==> config.mk <==
export PLATFORM = asap7
export DESIGN_NAME = mem_rmw_adapter
export DESIGN_NICKNAME = d
export VERILOG_FILES = /design/src/rtl/mem_rmw_adapter.sv
export SDC_FILE = /design/constraint.sdc
export NUM_CORES = 1
export LEC_CHECK = 0
export BUFFER_PORTS_ARGS = -buffer_cell BUFx2_ASAP7_75t_R
export CAP_MARGIN = 20
export CORE_MARGIN = 2
export CORE_UTILIZATION = 41
export CORNER = TC
export DETAILED_ROUTE_END_ITERATION = 7
export PLACE_DENSITY = 0.79
export SETUP_SLACK_MARGIN = 2.0
export SLEW_MARGIN = 20
export SYNTH_ARGS = -nofsm -noshare
export SYNTH_HDL_FRONTEND = slang
export SYNTH_SLANG_ARGS = --single-unit
==> constraint.sdc <==
# times in ps, capacitances in fF
create_clock -name clk -period 580 [get_ports clk]
set_input_delay 116 -clock clk [delete_from_list [all_inputs] [get_ports clk]]
set_output_delay 116 -clock clk [all_outputs]
set_load 0.5 [all_outputs]
==> src/rtl/mem_rmw_adapter.sv <==
// Byte-strobe adapter in front of a word-write-only memory port.
// Partial stores become read-modify-write; word reads and full stores pass straight through.
module mem_rmw_adapter #(
    parameter int XLEN   = 32,
    parameter int STRB_W = XLEN / 8
) (
    input  logic              clk,
    input  logic              rst_n,
    input  logic              s_mem_req,
    input  logic              s_mem_we,
    input  logic [XLEN-1:0]   s_mem_addr,
    input  logic [XLEN-1:0]   s_mem_wdata,
    input  logic [STRB_W-1:0] s_mem_wstrb,
    output logic              s_mem_ready,
    output logic [XLEN-1:0]   s_mem_rdata,
    output logic              m_mem_req,
    output logic              m_mem_we,
    output logic [XLEN-1:0]   m_mem_addr,
    output logic [XLEN-1:0]   m_mem_wdata,
    input  logic              m_mem_ready,
    input  logic [XLEN-1:0]   m_mem_rdata,
    output logic              rmw_busy
);

    // Handshake: an upstream request is held stable until s_mem_ready is seen high;
    // a downstream request completes in any cycle where m_mem_req and m_mem_ready are both high.

    typedef enum logic {
        IDLE     = 1'b0,
        MERGE_WR = 1'b1
    } state_t;

    state_t          state, state_next;
    logic [XLEN-1:0] merge_q, merge_d;
    logic [XLEN-1:0] addr_q, addr_d;
    logic [XLEN-1:0] addr_aligned;
    logic [XLEN-1:0] lane_merge;
    logic            is_full, is_null;

    always_ff @(posedge clk or negedge rst_n) begin
        if (!rst_n) begin
            state   <= IDLE;
            merge_q <= '0;
            addr_q  <= '0;
        end else begin
            state   <= state_next;
            merge_q <= merge_d;
            addr_q  <= addr_d;
        end
    end

    always_comb begin
        addr_aligned = s_mem_addr & ~(XLEN'(3));
        is_full      = (s_mem_wstrb == '1);
        is_null      = (s_mem_wstrb == '0);
        lane_merge   = '0;
        for (int k = 0; k < STRB_W; k++) begin
            lane_merge[8*k +: 8] = s_mem_wstrb[k] ? s_mem_wdata[8*k +: 8] : m_mem_rdata[8*k +: 8];
        end
    end

    always_comb begin
        state_next  = state;
        merge_d     = merge_q;
        addr_d      = addr_q;
        s_mem_ready = 1'b0;
        s_mem_rdata = '0;
        m_mem_req   = 1'b0;
        m_mem_we    = 1'b0;
        m_mem_addr  = '0;
        m_mem_wdata = '0;
        rmw_busy    = 1'b0;
        // Outputs are forced low while reset is held, even with an upstream request pending.
        if (rst_n) begin
            case (state)
                IDLE: begin
                    if (s_mem_req && s_mem_we && is_null) begin
                        s_mem_ready = 1'b1;
                    end else if (s_mem_req && s_mem_we && !is_full) begin
                        m_mem_req  = 1'b1;
                        m_mem_addr = addr_aligned;
                        if (m_mem_ready) begin
                            merge_d    = lane_merge;
                            addr_d     = addr_aligned;
                            state_next = MERGE_WR;
                        end
                    end else begin
                        m_mem_req   = s_mem_req;
                        m_mem_we    = s_mem_we;
                        m_mem_addr  = addr_aligned;
                        m_mem_wdata = s_mem_wdata;
                        s_mem_ready = m_mem_ready;
                        s_mem_rdata = s_mem_we ? s_mem_wdata : m_mem_rdata;
                    end
                end
                MERGE_WR: begin
                    // Driven from registers only so a stalled write cannot glitch.
                    m_mem_req   = 1'b1;
                    m_mem_we    = 1'b1;
                    m_mem_addr  = addr_q;
                    m_mem_wdata = merge_q;
                    rmw_busy    = 1'b1;
                    if (m_mem_ready) begin
                        s_mem_ready = s_mem_req;
                        s_mem_rdata = merge_q;
                        state_next  = IDLE;
                    end
                end
                default: state_next = IDLE;
            endcase
        end
    end

endmodule

==> results of run 1 <==
## kinds of logic (layout without fill, tap and decap cells)
group | count (synthesis) | count (layout) | share of synthesized area
and+or+nand+nor | 267 | 267 | 0.289
AOI/OAI and AO/OA | 255 | 255 | 0.317
buffers and inverters | 111 | 260 | 0.101
DFF | 63 | 63 | 0.292
other | 2 | 65 | 0.00107
## sequential cells by signal (all words and copies together), names as in the netlist
register  flops
merge_q      32
addr_q       30
state         1
## through the flow
| step | worst slack (ps) | utilization |
|---|---|---|
| 2_1_floorplan | 173 | - |
| 3_3_place_gp | 107 | 0.500 |
| 3_5_place_dp | 107 | 0.500 |
| 4_1_cts | 106 | 0.508 |
| 5_1_grt | 90.7 | 0.508 |
| 6_report | 96.3 | 0.508 |
## how the worst max path moves through the flow
stage / startpoint / endpoint / slack (ps)
2_1_floorplan: s_mem_wstrb[0] / m_mem_wdata[23] / 173
3_3_place_gp: s_mem_wstrb[3] / m_mem_addr[27] / 107
3_5_place_dp: s_mem_wstrb[3] / m_mem_addr[3] / 107
4_1_cts: s_mem_wstrb[3] / m_mem_addr[3] / 106
5_1_grt: s_mem_wstrb[1] / s_mem_ready / 91
6_report: s_mem_wstrb[1] / s_mem_ready / 96
## cells in the final DEF, fill, tap and decap left out, types with 2 or more instances in the layout
cell,netlist,routed
BUFx6f,9,3
AND2x2,68,68
AND3x1,94,94
DFFASRHQNx1,63,63
BUFx2,55,200
AO32x1,32,32
INVx1,34,34
TIEHIx1,1,63
NAND2x1,3,3
AOI21x1,62,62
NOR2x1,94,94
AO21x1,98,98
BUFx8,0,2
TIELOx1,1,2
OA21x2,62,62
BUFx3,8,8
BUFx4,0,10
## synth_stat cells (4+ instances only)
| library cell | count |
|---|---|
| AND2x2 | 68 |
| AND3x1 | 94 |
| AO21x1 | 98 |
| AO32x1 | 32 |
| AOI21x1 | 62 |
| BUFx2 | 55 |
| BUFx3 | 8 |
| BUFx4f | 4 |
| BUFx6f | 9 |
| DFFASRHQNx1 | 63 |
| INVx1 | 34 |
| NOR2x1 | 94 |
| OA21x2 | 62 |
## where the power goes
part	leakage (uW)	total (uW)	switching [uW]	internal, uW
Clock	0.00211	96.1	46.5	49.6
Sequential	0.0116	201	33.4	168
Combinational	0.0595	194	90.4	104
Total	0.0732	492	170	321
## metal layers
layer,global-route usage,vias to the layer above
M1,-,2754
M2,0.179,3743
M3,0.141,550
M4,0.0452,113
M5,0.0282,0
M6,0,0
M7,0,-
## final cells by class
class	count	area share
clock buffers	13	0.0157
clock inverters	2	0.00163
inverters	34	0.0151
multi-input cells	522	0.505
flip-flops and latches	63	0.243
well taps	102	0.0303
tie cells	65	0.0289
repair buffers	211	0.160
==> summary.md, run 1 <==
| Metric | Value |
|---|---|
| Status | `complete, no violations` |
| DR WL M3 | `954 um` |
| Die area | `329 um2` |
| Largest net degree at the start of global routing | `between 80 and 90` |
| Fin cells | `a little over 1000` |
| Final worst-path cycle share | `0.834` |
| Clk sink count | `63` |
| GRT Util Overall | `0.0795` |
| Placed cell count | `997` |
| Crit Path Max Fanout | `66` |
| Hold WC Path Type | `register to register` |
| Syn Std Cell Area | `between 80 and 90 um2` |
| Cts repair resizes | `0` |
| Final setup fails | `0` |
| HPWL Detailed | `around 1.6 mm` |
| Worst-path clk slew | `around 22 ps` |
| Fillcell total | `roughly 1100` |
| Fin nets | `1011` |
| Ranking of synthesized cells by area | `DFFASRHQNx1 29%, AO21x1 10%, AND3x1 10%` |
| Crit-path most repeated cell | `BUFx2` |
| Multi-input gate area | `~50 um2` |
| Clk Latency, worst-skew pair | `61 ps` |
| Post-route cell area | `slightly below 100 um2` |
| Starting Density | `0.423` |
| Tot Pwr | `a little under 500 uW` |
| I/O Pins | `205` |
| Distinct cell type count after synthesis | `26` |
| Maximum vdd ir drop | `1.23 mV` |
| Via Count | `roughly 7000` |
| Die Wd | `18.1 um` |
| Slowest CP cell | `AND4x2` |
| Hold Path Depth | `1` |
| WL/cell | `about 2.2 um` |
| Warnings from Yosys | `1` |
| Rows | `51` |
| R2r startpoint | `state` |
| Post-layout min period | `a little under 500 ps` |
| Crit start category | `primary input` |
| 1st-iter DRT viols | `211` |
| DR top layer | `M5` |
| Critical-path cell list | `BUFx2, AND4x2, OR2x6, AND2x2, OA211x2, BUFx2` |
| Power per cell area | `5000 nW/um2` |
| Worst r2r path cells | `5` |
| Post-Route WL | `roughly 2.2 mm` |
| Cts hold-fix bufs | `0` |
| Final hold violation count | `0` |
| Crit. End Element | `primary output` |
| Setup slack, reg-to-reg | `210 ps` |
| Global-route wire length before repair | `around 3.4 mm` |
| Post-CTS Setup Inserts | `0` |
| Vias in the first global route | `6367` |
| Hold path startpoint | `merge_q[27]` |
| P&R area growth vs syn | `20.1%` |
| Antenna cell count | `0` |
| Num CTS Buffers | `9` |
| Worst clock skew | `around 3.0 ps` |
| CP Class | `primary input to primary output` |
| Hold Slack | `about 59 ps` |
| Leak | `about 0.073 uW` |
| Main synth FF type | `DFFASRHQNx1` |
| Worst Path Required | `between 400 and 500 ps` |
| Sequential cell area | `~24 um2` |
| Max-slew violations | `0` |
| Port Buf Inserts | `200` |
| Synth async-reset ratio | `1.00` |
| RR Endpoint | `addr_q[2]` |
| Max cap viols | `0` |
| Hold path endpoint | `merge_q[27]` |
| Area leader, netlist | `DFFASRHQNx1` |
| Chip height | `between 15 and 20 um` |
| Layout cell share with drive strength beyond 1 | `0.399` |
| H-tree levels | `3` |
| CP delay by family, top | `simple AND/OR/NAND/NOR gates` |
| Worst slew pin tran | `196 ps` |
| Max incr delay on CP | `about 56 ps` |
| Total negative slack | `0 ps` |
| CTS Buffer Depth | `2` |
| DRC Markers | `0` |
| Slew headroom | `0.387` |
| Avg Inst Size Synth | `roughly 0.12 um2` |
| M2 Wirelength | `between 800 and 900 um` |
| Gp weighted congestion | `0.563` |
| Max frequency | `2070 MHz` |
| Data arrival, critical path | `368 ps` |
| Placed inst area | `96.6 um2` |
| First-pass DRT Iterations | `4` |
| CTS tree | `done` |
| Sequential share of the synthesized area | `0.292` |
| GRT overflow | `0` |
| Via/cell ratio | `between 7 and 8` |
| Buf+Inv Stages, Crit Path | `2` |
| Core region area | `between 150 and 200 um2` |
| Yosys top cell area share | `0.292` |
| RSZ-0062 raised after global routing | `false` |
| Synthesized instance count | `698` |
| Post-synthesis register bit count | `63` |
| DR WL M4 | `around 340 um` |
| DRT antenna net count | `0` |
| CP Depth | `6` |
| Root Buffer | `BUFx4` |
Power figures use the tool's default switching activity.
==> run 2: changes to the inputs <==
--- a/config.mk
+++ b/config.mk
@@ -11,7 +11,7 @@
 export CORE_UTILIZATION = 41
 export CORNER = TC
 export DETAILED_ROUTE_END_ITERATION = 7
-export PLACE_DENSITY = 0.79
+export PLACE_DENSITY = 0.82
 export SETUP_SLACK_MARGIN = 2.0
 export SLEW_MARGIN = 20
 export SYNTH_ARGS = -nofsm -noshare
==> constraint.sdc (replaced) <==
# times in ps, capacitances in fF
create_clock -name clk -period 410 [get_ports clk]
set_input_delay 82 -clock clk [delete_from_list [all_inputs] [get_ports clk]]
set_output_delay 82 -clock clk [all_outputs]
set_load 0.5 [all_outputs]
==> summary.md, run 2 (synthesized netlist as in run 1, its figures left out) <==
| Metric | Value |
|---|---|
| Via Count | `around 7200` |
| Largest regs | `merge_q: 32 flops, addr_q: 30 flops, state: 1 flops` |
| Final setup fails | `0` |
| Worst slew pin tran | `202 ps` |
| Leak | `0.0749 uW` |
| Tot Pwr | `slightly above 700 uW` |
| Most common cell after layout, fill and taps aside | `BUFx2` |
| Power per cell area | `7130 nW/um2` |
| Hold Slack | `23.2 ps` |
| Crit. End Element | `primary output` |
| 1st-iter DRT viols | `99` |
| Max-slew violations | `0` |
| CP Class | `register to primary output` |
| Hold WC Path Type | `primary input to async pin` |
| Gp weighted congestion | `approximately 0.56` |
| Die Wd | `about 18 um` |
| Final worst-path cycle share | `0.980` |
| WL/cell | `2.18 um` |
| GRT overflow | `0` |
| Num CTS Buffers | `9` |
| Layout cell share with drive strength beyond 1 | `0.409` |
| CTS tree | `done` |
| Data arrival, critical path | `~320 ps` |
| Vias in the first global route | `6442` |
| Crit Path Max Fanout | `76` |
| P&R area growth vs syn | `21.6%` |
| Via/cell ratio | `7.07` |
| Global-route wire length before repair | `3.42 mm` |
| DRC Markers | `0` |
| Clk Latency, worst-skew pair | `~61 ps` |
| Starting Density | `0.423` |
| Fin nets | `about 1000` |
| Chip height | `18.1 um` |
| H-tree levels | `3` |
| Fillcell total | `~1000` |
| Final worst setup slack | `8.08 ps` |
| Largest net degree at the start of global routing | `between 80 and 90` |
| Max reg flops | `32` |
| HPWL Detailed | `1.64 mm` |
| Core region area | `roughly 190 um2` |
| I/O Pins | `between 200 and 250` |
| CP delay by family, top | `flip-flops` |
| Reg with most FFs | `merge_q` |
| Crit start category | `register` |
| Util after Layout | `0.515` |
| Most frequent cells in the layout | `201 x BUFx2, 98 x AO21x1, 94 x AND3x1` |
| Slew headroom | `0.370` |
| Antenna cell count | `0` |
| Max frequency | `about 2500 MHz` |
| Max cap viols | `0` |
| Total negative slack | `0 ps` |
| Worst Path Required | `328 ps` |
| CTS Buffer Depth | `2` |
| Slowest CP cell | `DFFASRHQNx1` |
| Die area | `329 um2` |
| Status | `complete, no violations` |
| Maximum vdd ir drop | `about 1.8 mV` |
| R2r startpoint | `state` |
| Setup crit start | `state` |
| Max incr delay on CP | `between 60 and 70 ps` |
| Dpl ws | `between 20 and 25 ps` |
| Worst clock skew | `3.09 ps` |
| First-pass DRT Iterations | `4` |
| RSZ-0062 raised after global routing | `false` |
| Final hold violation count | `0` |
| Worst-path clk slew | `roughly 21 ps` |
| Critical-path cell list | `BUFx8, NOR2x1, AO32x1, AND2x2, BUFx2` |
| Root Buffer | `BUFx4` |
| Post-layout min period | `roughly 400 ps` |
| DRT antenna net count | `0` |
| Post-Route WL | `about 2.2 mm` |
| Port Buf Inserts | `200` |
| Buf+Inv Stages, Crit Path | `2` |
| Clk sink count | `63` |
| GRT Util Overall | `0.0803` |
| Rows | `between 50 and 60` |
run 2: path summary, 6_finish.rpt:
| check | to | slack [ps] | cells after the start |
|---|---|---|---|
| max in group asynchronous | addr_q[23] | 303 | 2 |
| min in group clk | addr_q[24] | 40 | 2 |
| setup / recovery | s_mem_rdata[3] | 8 | 5 |
| hold / removal | merge_q[22] | 23 | 1 |
| setup reg to reg | merge_q[31] | 95 | 5 |
| hold reg to reg | merge_q[21] | 58 | 1 |
run 2: area by class of cell:
cell class                 instances  area [um2]  area share
clock buffer                      15        1.82      0.0183
tie                               65        2.84      0.0286
inverter                          34        1.49      0.0149
sequential                        63        23.9       0.240
clock inverter                     1      0.0875    0.000878
tap                              102        2.97      0.0299
multi-input combinational        522        49.8       0.500
timing repair buffer             220        16.7       0.167
run 2: routing by layer:
metal / GRT usage / up-vias / wire length, um
M7: 0 / - / 0
M6: 0 / 0 / 0
M5: 0.0331 / 4 / 139
M4: 0.0495 / 119 / 362
M3: 0.140 / 576 / 926
M2: 0.176 / 3758 / 798
M1: - / 2773 / -
run 2: power breakdown:
group / internal (uW) / total (uW) / leakage [uW] / switching (uW)
logic: 149 / 278 / 0.0609 / 129
registers: 237 / 285 / 0.0116 / 47.6
clock network: 81.7 / 147 / 0.00240 / 65.7
run 2: stage by stage:
stage / instances / cell area (um2)
floorplan: 761 / 84.6
global placement: 1006 / 97.4
detailed placement: 1006 / 97.4
CTS: 1022 / 99.3
global route: 1022 / 99.6
finish: 1022 / 99.6
run 2: what timing repair did:
item                       CTS  global route
setup endpoints to repair    0            17
setup buffers                0             0
hold buffers                 0             0
gates resized for setup      0             7
